===== src/rtl/spi_pkg.sv =====
// spi_pkg: constants shared by the SPI front end and its input conditioners.
`default_nettype none

package spi_pkg;

   localparam int DEBOUNCE_WAIT_DEFAULT = 3;
   localparam int DEBOUNCE_CNT_W        = 3;

   // The counter must be able to hold WAIT_TIME-1 and WAIT_TIME must be at least 1.
   function automatic bit debounce_wait_legal(input int wait_cycles, input int cnt_w);
      return (wait_cycles >= 1) && (wait_cycles <= (2 ** cnt_w) - 1);
   endfunction

endpackage

`default_nettype wire


===== src/rtl/sync2ff.sv =====
// sync2ff: two-flop synchronizer for one asynchronous pin, synchronous active-low reset.
`default_nettype none

module sync2ff (
   input  logic clk,
   input  logic reset_n,
   input  logic d_i,
   output logic q_o
);

   logic sync1_q;
   logic sync2_q;

   always_ff @(posedge clk) begin
      if (!reset_n) begin
         sync1_q <= 1'b0;
         sync2_q <= 1'b0;
      end else begin
         sync1_q <= d_i;
         sync2_q <= sync1_q;
      end
   end

   assign q_o = sync2_q;

endmodule

`default_nettype wire


===== src/rtl/input_conditioner.sv =====
// input_conditioner: synchronizes, debounces one pin and emits level plus edge strobes.
`default_nettype none

module input_conditioner
   import spi_pkg::*;
#(
   parameter int COUNTER_WIDTH = DEBOUNCE_CNT_W,
   parameter int WAIT_TIME     = DEBOUNCE_WAIT_DEFAULT
) (
   input  logic clk,
   input  logic reset_n,
   input  logic noisysignal,
   output logic conditioned,
   output logic positiveedge,
   output logic negativeedge
);

   generate
      if (!debounce_wait_legal(WAIT_TIME, COUNTER_WIDTH)) begin : g_bad_wait_time
         $error("input_conditioner: WAIT_TIME must be in 1 .. 2**COUNTER_WIDTH-1");
      end
   endgenerate

   localparam logic [COUNTER_WIDTH-1:0] c_cnt_last = COUNTER_WIDTH'(WAIT_TIME - 1);

   logic                     sync_w;
   logic [COUNTER_WIDTH-1:0] cnt_q;
   logic [COUNTER_WIDTH-1:0] cnt_d;
   logic                     cond_q;
   logic                     cond_d;
   logic                     pos_q;
   logic                     pos_d;
   logic                     neg_q;
   logic                     neg_d;

   sync2ff u_sync (
      .clk     (clk),
      .reset_n (reset_n),
      .d_i     (noisysignal),
      .q_o     (sync_w)
   );

   // Any agreeing sample clears the count; a disagreement must persist WAIT_TIME edges.
   always_comb begin
      cond_d = cond_q;
      cnt_d  = '0;
      pos_d  = 1'b0;
      neg_d  = 1'b0;
      if (sync_w != cond_q) begin
         if (cnt_q == c_cnt_last) begin
            cond_d = sync_w;
            pos_d  = sync_w;
            neg_d  = ~sync_w;
         end else begin
            cnt_d = cnt_q + COUNTER_WIDTH'(1);
         end
      end
   end

   always_ff @(posedge clk) begin
      if (!reset_n) begin
         cnt_q  <= '0;
         cond_q <= 1'b0;
         pos_q  <= 1'b0;
         neg_q  <= 1'b0;
      end else begin
         cnt_q  <= cnt_d;
         cond_q <= cond_d;
         pos_q  <= pos_d;
         neg_q  <= neg_d;
      end
   end

   assign conditioned  = cond_q;
   assign positiveedge = pos_q;
   assign negativeedge = neg_q;

endmodule

`default_nettype wire


===== config.mk =====
export PLATFORM = ihp-sg13g2
export DESIGN_NAME = input_conditioner
export DESIGN_NICKNAME = d
export VERILOG_FILES = /design/src/rtl/spi_pkg.sv /design/src/rtl/sync2ff.sv /design/src/rtl/input_conditioner.sv
export SDC_FILE = /design/constraint.sdc
export NUM_CORES = 1
export LEC_CHECK = 0
export BUFFER_PORTS_ARGS = -buffer_cell sg13g2_buf_1
export CORE_AREA = 35 35 98 101
export CTS_CLUSTER_DIAMETER = 100
export DETAILED_ROUTE_END_ITERATION = 10
export DIE_AREA = 0 0 133 136
export PLACE_DENSITY = 0.4
export SLEW_MARGIN = 20
export SYNTH_ARGS = -nofsm -noshare
export SYNTH_HDL_FRONTEND = slang
export SYNTH_SLANG_ARGS = --single-unit

===== constraint.sdc =====
create_clock -name clk -period 1.5 [get_ports clk]
set_clock_uncertainty 0.1 [all_clocks]
set_input_delay 0.15 -clock clk [delete_from_list [all_inputs] [get_ports clk]]
set_output_delay 0.15 -clock clk [all_outputs]
set_load 0.02 [all_outputs]

==> results of run 1 <==
==> registers in the layout, summed over array words and instances (netlist names) <==
name            flops
cnt_q               3
conditioned         1
negativeedge        1
positiveedge        1
u_sync.q_o          1
u_sync.sync1_q      1
==> area by class of cell <==
cell class / instances / area [um^2] / area share
clock buffer: 3 / 27.22 / 0.03788
multi-input combinational: 19 / 205.0 / 0.2854
sequential: 8 / 391.9 / 0.5455
tie: 8 / 58.06 / 0.08081
timing repair buffer: 5 / 36.29 / 0.05051
==> routing by layer <==
layer	share of wire	routed length [um]	up-vias	global-route usage
Metal5	0	0	-	0
Metal4	0	0	0	0
Metal3	0.58	464	0	0.01700
Metal2	0.42	337	68	0.01166
Metal1	-	-	120	-
==> cells by family (layout without fill, tap and decap cells) <==
logic type      after synthesis  count (layout)  share of synthesized area
flops                         8               8                     0.6486
simple gates                 15              15                     0.2372
mux                           2               2                    0.06306
xor+xnor                      1               1                    0.02402
compound gates                1               1                    0.01502
buf+inv                       0               8                          0
other cells                   1               8                    0.01201
==> power by group through the flow <==
stage | clock [mW] | combinational, mW | sequential, mW
5_1_grt | 0.0978 | 0.00921 | 0.291
6_report | 0.0814 | 0.00773 | 0.292
3_3_place_gp | 0 | 0.00757 | 0.296
4_1_cts | 0.0877 | 0.00773 | 0.292
2_1_floorplan | 0 | 0.00502 | 0.296
3_5_place_dp | 0 | 0.00770 | 0.296
==> layout by cell type, fill, tap and decap left out <==
master | synthesis | routed
and2_1 | 4 | 4
and3_1 | 2 | 2
buf_1 | 0 | 5
buf_2 | 0 | 3
dfrbpq_1 | 8 | 8
mux2_1 | 1 | 1
mux2_2 | 1 | 1
nand2_1 | 2 | 2
nor2_1 | 2 | 2
nor2b_1 | 2 | 2
nor2b_2 | 2 | 2
nor3_1 | 1 | 1
o21ai_1 | 1 | 1
tiehi | 1 | 8
xor2_1 | 1 | 1
==> how the worst max path moves through the flow <==
stage | start | to | slack, ps
floorplan | cnt_q[1] | conditioned | 710
global placement | cnt_q[1] | conditioned | 670
detailed placement | cnt_q[1] | conditioned | 660
CTS | cnt_q[1] | conditioned | 650
global route | cnt_q[1] | conditioned | 630
finish | cnt_q[1] | conditioned | 660
==> synth_stat cells <==
master	n	area (um^2)
nor2_1	2	14.52
mux2_2	1	19.96
o21ai_1	1	9.072
mux2_1	1	18.14
and3_1	2	25.40
nor2b_2	2	25.40
nor3_1	1	9.072
tiehi	1	7.258
and2_1	4	36.29
nand2_1	2	14.52
nor2b_1	2	18.14
dfrbpq_1	8	391.9
xor2_1	1	14.52
==> metrics by stage <==
step	hold slack, ps	utilization	instance area, um^2
2_1_floorplan	136.5	-	655.0
3_3_place_gp	151.9	0.1818	691.3
3_5_place_dp	152.5	0.1818	691.3
4_1_cts	42.90	0.1889	718.5
5_1_grt	35.00	0.1889	718.5
6_report	49.40	0.1889	718.5
==> worst reg2reg max path: cells and delay by family, from the launching register on <==
| kind | cells | stage delay [ps] |
|---|---|---|
| simple gates | 2 | 260 |
| flops | 1 | 210 |
| mux | 1 | 170 |
==> qor.yml, run 1 <==
post-route-drc-count: 0
grt_overflow: 0
num_antenna_cells: 0
post-route-period-util: 0.5613
dp_cells: 40
io_buffers: 5
seq_area_frac_synth: 0.6486
grt.total_usage: 0.007361
post_cts_resized: 0
clock.fmax_mhz: 1188
die_h_um: 136
ant_nets: 0
cpPeakStageDelay_ps: 210
num_vias: 188
start_util: 0.1589
die_x_um: 133
setup_tns_ps: 0
via_per_inst: 4.372
place_congestion: 0.4687
grt_pass1_wl_mm: 1.252
cts_hold_repair.buffers: 0
detail_route.first_pass.iterations: 3
synth.distinct_cells: 13
hold-path-endpoint: "u_sync.sync1_q"
fin_ws_ps: 658.0
fill_cells: 291
crit_required_ps: 1440
clock-sinks: 8
yosysWarnings: 1
cp.depth: 3
drive_above_1_share: 0.1395
ff2ff_path_depth: 3
routedWlPerCell_um: 18.63
p_leak_nw: 190.6
finalCriticalPeriod_ps: 842.0
cap_violations: 0
status: "completed"
dp_hpwl_um: 688.4
clk_latency_ps: 150
ff2ff_setup_slack_ps: 660
clock-root-buffer: "buf_2"
crit_arrival_ps: 780
slew_viol_final: 0
antenna_found_initial: 0
end_kind: "flip-flop"
netlist_area_um2: 604.2
cts_tree: "done"
seq_power_share: 0.766
tightest_slew_ps: 154.3
pre_cts_ws_ps: 659.1
powerDensity_nw_per_um2: 530.3
hold_path_startpoint: "noisysignal"
htree_levels: 1
rows: 16
core_area_um2: 3803
pwr-share-comb: 0.020
stdcell_count: 43
critPathLaunchType: "flip-flop"
clk_path_buf_depth: 2
hp-class: "input port to flip-flop"
tap-cell-count: 0
cp_top_family: "simple AND/OR/NAND/NOR gates"
syn_avg_cell_area_um2: 21.58
drt_wl_total_um: 801
slew-limit-headroom: 0.9385
areaGrowthSynthToFinish_pct: 18.92
power.share.clock: 0.214
crit_chain: "nor2b_2 -> nor2b_2 -> mux2_1"
io_pins: 6
path_common_cell: "nor2b_2"
hold_depth: 2
drt_iter0_markers: 1
worst-setup-path-type: "flip-flop to flip-flop"
total_power_mw: 0.3810
hold_viol_final: 0
drv_fanout: 0
crit_buf_inv: 0
grt_pass1_vias: 205
crit_slowest_cell: "dfrbpq_1"
rsz0062_at_grt: "false"
cts_inserted_buffers: 3
cts_setup_buffers: 0
r2r_end: "conditioned"
critPathMaxFanout: 4
ys_ff_latch: 8
grt_max_degree: 8
setup_viol_count_final: 0
fp.dieArea_um2: 18090
timing.rr.start: "cnt_q[1]"
path_clk_slew_ps: 50
p_int_mw: 0.3333
switching_share: 0.1247
power.switching_mw: 0.04750
ir_drop_mv: 0.9018
nets: 48
synthCells: 28
(Power assumes the default switching activity.)
==> run 2, diff against run 1 <==
- ABC_AREA: default -> 1
- clock period: 1.5 -> 0.8 ns (I/O delays scaled with it)
==> qor.yml, run 2 <==
die_h_um: 136
path_clk_slew_ps: 50
pwr-share-comb: 0.032
ys_ff_latch: 8
synth_top_cell_by_area: "dfrbpq_1"
switching_share: 0.1339
via_per_inst: 4.018
cts_inserted_buffers: 3
tap-cell-count: 0
powerDensity_nw_per_um2: 920.4
pre_cts_ws_ps: 53.99
post-route-drc-count: 0
ys.flop_type: "dfrbpq_1"
worst-setup-path-type: "flip-flop to flip-flop"
synth_comb_area_leader: "simple AND/OR/NAND/NOR gates"
finalInstanceArea_um2: 791.1
clock-sinks: 8
setup_viol_count_final: 0
crit_chain: "inv_4 -> nand2_2 -> nand3_1 -> buf_4 -> nor3_1"
p_int_mw: 0.6304
htree_levels: 1
critPathLaunchType: "flip-flop"
areaGrowthSynthToFinish_pct: 29.38
dpl_cell_area_um2: 742.1
critPathMaxFanout: 5
post-route-period-util: 0.9332
routedWlPerCell_um: 16.11
power.switching_mw: 0.09752
rows: 16
io_buffers: 5
crit_arrival_ps: 670
nets: 61
netlist_top_cells_count: "dfrbpq_1, nand2_1, inv_1"
synth_xor_area_frac: 0.04748
clk_path_buf_depth: 2
grt_overflow: 0
finalCriticalPeriod_ps: 746.5
syn_avg_cell_area_um2: 17.47
ant_nets: 0
cts_setup_buffers: 0
crit_required_ps: 720
clk_latency_ps: 150
p_leak_nw: 188.1
final_cell_mix: "buf_1, tiehi, dfrbpq_1"
ir_drop_mv: 4.297
crit_slowest_cell: "dfrbpq_1"
hold_viol_final: 0
synth.distinct_cells: 12
final_common_cell: "buf_1"
wl_metal4_um: 0
dp_cells: 52
antenna_found_initial: 0
io_pins: 6
grt_pass1_vias: 235
power.share.clock: 0.217
wl_metal3_um: 464
clock.fmax_mhz: 1340
fill_cells: 284
setup_tns_ps: 0
yosysWarnings: 1
start_util: 0.1608
yosysTopAreaCellShare: 0.6409
hp-class: "input port to flip-flop"
final_util: 0.2080
synthCells: 35
seq_area_um2: 393.7
seq_area_frac_synth: 0.6409
core_area_um2: 3803
place_congestion: 0.4538
yosysMostFrequentCell: "dfrbpq_1"
stdcell_count: 56
largest_register_ffs: 3
synth_simple_gate_area_frac: 0.2255
drt_wl_total_um: 902
grt_max_degree: 6
drt-metal2-wl_um: 438
drv_fanout: 0
dp_hpwl_um: 736.6
grt_pass1_wl_mm: 1.440
total_power_mw: 0.7281
regMostFlops: "cnt_q"
slew_viol_final: 0
clock-root-buffer: "buf_2"
fp.dieArea_um2: 18090
cap_violations: 0
die_x_um: 133
slew-limit-headroom: 0.9559
grt.total_usage: 0.008136
status: "completed"
detail_route.first_pass.iterations: 2
tightest_slew_ps: 110.6
hold_ws_ps: 72.01
num_vias: 225
synth_compound_area_frac: 0
num_antenna_cells: 0
cts_tree: "done"
synth.mux.area_fraction: 0
netlist_area_um2: 611.5
drive_above_1_share: 0.1607
seq_power_share: 0.752
fin_ws_ps: 53.47
synthTopCellsByArea: "dfrbpq_1, nand2_1, xnor2_1"
multiInputGateArea_um2: 170.6
cpPeakStageDelay_ps: 210
drt_iter0_markers: 5
end_kind: "flip-flop"
run 2: cell types whose count changed in the layout (fill, tap and decap cells not counted), sizes merged:
cell         delta
and2            -4
nor2            +1
xor2            -1
inv             +7
nand2           +6
buf             +5
and3            -2
xnor2           +2
nor2b           -3
dlygate4sd3     +1
mux2            -2
nand3           +2
o21ai           -1
nor3            +2
run 2: final timing paths:
path | startpoint | endpoint | slack, ps | cells past startpoint
setup / recovery | u_sync.q_o | cnt_q[1] | 50 | 5
hold / removal | reset_n | u_sync.sync1_q | 70 | 4
hold reg to reg | u_sync.sync1_q | u_sync.q_o | 160 | 2
setup reg to reg | u_sync.q_o | cnt_q[1] | 50 | 5
run 2: layout make-up:
cell class                      instances  share of cell area
Sequential cell                         8              0.4977
Inverter                                7             0.05734
Tie cell                                8             0.07339
Multi-Input combinational cell         19              0.2156
Timing Repair Buffer                   11              0.1216
Clock buffer                            3             0.03440
run 2: cell families (layout without fill, tap and decap cells):
family,after synthesis,count (layout)
XOR/XNOR,2,2
buffers and inverters,7,21
AND/OR/NAND/NOR,17,17
flip-flops,8,8
other,1,8
run 2: layer usage:
layer / vias to the layer above / track usage / share of wire
Metal1: 145 / - / -
Metal4: 0 / 0 / 0
Metal3: 0 / 0.01563 / 0.51
Metal5: - / 0 / 0
Metal2: 80 / 0.01699 / 0.49
run 2: power groups by stage:
stage,registers [mW],clock network [mW],logic [mW]
3_3_place_gp,0.555,0,0.0202
3_5_place_dp,0.555,0,0.0203
6_report,0.547,0.158,0.0229
4_1_cts,0.547,0.165,0.0232
5_1_grt,0.546,0.182,0.0266
2_1_floorplan,0.555,0,0.0105
run 2: critical path: cells and delay by family, from the launching register on:
kind / cells / cell delay (ps)
buffers and inverters: 2 / 130
AND/OR/NAND/NOR: 3 / 170
flip-flops: 1 / 210
run 2: what timing repair did:
action,in CTS,in global routing
hold buffers,1,0
resized for setup,0,2
endpoints found under the hold margin,1,0
setup endpoints to repair,0,3
==> run 3, diff against run 2 <==
- ABC_AREA: 1 -> default
==> qor.yml, run 3 (same netlist as run 1, synthesis figures left out) <==
antenna_found_initial: 0
clock-root-buffer: "buf_2"
fill_cells: 276
htree_levels: 1
wl_metal4_um: 0
seq_power_share: 0.759
grt_pass1_wl_mm: 1.317
end_kind: "flip-flop"
powerDensity_nw_per_um2: 923.2
status: "completed"
finalCriticalPeriod_ps: 799.5
regMostFlops: "cnt_q"
grt.total_usage: 0.007970
tap-cell-count: 0
power.share.clock: 0.215
path_clk_slew_ps: 50
detail_route.first_pass.iterations: 2
wl_metal3_um: 465
setup_tns_ps: 0
grt_max_degree: 8
cap_violations: 0
critPathLaunchType: "flip-flop"
drive_above_1_share: 0.2041
stdcell_count: 49
core_area_um2: 3803
largest_register_ffs: 3
ir_drop_mv: 2.614
final_cell_mix: "buf_1, tiehi, dfrbpq_1"
power.switching_mw: 0.09258
p_leak_nw: 189.5
rsz0062_at_grt: "true"
nets: 54
clock-sinks: 8
pwr-share-comb: 0.026
routedWlPerCell_um: 18.43
num_antenna_cells: 0
tightest_slew_ps: 164.7
cts_tree: "done"
io_buffers: 5
areaGrowthSynthToFinish_pct: 29.43
setup_viol_count_final: 0
crit_required_ps: 740
place_congestion: 0.4711
dp_hpwl_um: 703.7
io_pins: 6
drt_wl_total_um: 903
switching_share: 0.1282
start_util: 0.1589
hp-class: "input port to flip-flop"
p_int_mw: 0.6292
grt_overflow: 0
final_common_cell: "buf_1"
post-route-drc-count: 0
drt-metal2-wl_um: 437
cts_inserted_buffers: 3
clock.fmax_mhz: 1251
worst-setup-path-type: "flip-flop to flip-flop"
clk_latency_ps: 150
crit_arrival_ps: 740
via_per_inst: 4.347
post-route-period-util: 0.9994
dp_cells: 44
rows: 16
ant_nets: 0
drt_iter0_markers: 4
fp.dieArea_um2: 18090
die_x_um: 133
clk_path_buf_depth: 2
slew-limit-headroom: 0.9343
critPathMaxFanout: 3
drv_fanout: 0
grt_pass1_vias: 223
num_vias: 213
hold_viol_final: 0
slew_viol_final: 0
die_h_um: 136
==> run 3: changes by cell type in the layout (fill, tap and decap cells not counted), moves of 2 or more <==
cell and change:
nand2_2 -2, nor3_1 -2, nand3_1 -2, nand2_1 -4, inv_1 -5, and3_1 +2
and2_1 +4, xnor2_1 -2, nor2b_2 +4
==> run 3: repair_timing <==
action | CTS | global route
pin swaps | 1 | 2
hold endpoints to repair | 1 | 0
setup endpoints to repair | 1 | 5
resized for setup | 2 | 2
hold buffers | 1 | 0
setup buffers | 0 | 1
==> run 3: worst paths after layout <==
check                  from             end  slack, ps  depth (start not counted)
max                cnt_q[1]     conditioned        0.5                          3
min                 reset_n  u_sync.sync1_q         60                          2
max reg2reg        cnt_q[1]     conditioned        0.5                          3
min reg2reg  u_sync.sync1_q      u_sync.q_o        170                          1
==> run 3: final cells by class <==
cell class | count | area (um^2) | share of cell area
clock buffer | 3 | 27.22 | 0.03480
multi-input combinational | 19 | 212.3 | 0.2715
sequential | 8 | 395.5 | 0.5058
tie | 8 | 58.06 | 0.07425
timing repair buffer | 11 | 88.91 | 0.1137
==> run 3: routing by layer <==
layer,up-vias,GRT usage,share of wire
Metal1,132,-,-
Metal2,81,0.01369,0.48
Metal3,0,0.01759,0.51
Metal4,0,0,0
Metal5,-,0,0
==> run 3: through the flow <==
step	hold slack [ps]	setup WS, ps	cell area [um^2]	power (mW)	utilization
finish	58.90	0.4731	782.0	0.7220	0.2056
global route	56.90	-33.07	782.0	0.7439	0.2056
CTS	55.58	0.02531	771.1	0.7280	0.2028
detailed placement	137.7	10.19	720.3	0.5692	0.1894
global placement	134.3	13.91	720.3	0.5690	0.1894
floorplan	66.54	8.701	655.0	0.5637	-
==> run 3: power groups by stage <==
stage	clock, mW	combinational [mW]	sequential [mW]
after floorplan	0	0.00940	0.554
after global placement	0	0.0145	0.554
after detailed placement	0	0.0148	0.554
after CTS	0.163	0.0183	0.547
after global routing	0.175	0.0212	0.547
final	0.155	0.0186	0.548
==> run 3: worst max-delay path, stage by stage (launching register included) <==
cell and delay (ps):
dfrbpq_1 180, nor2b_2 100, nor2b_2 130, mux2_1 170
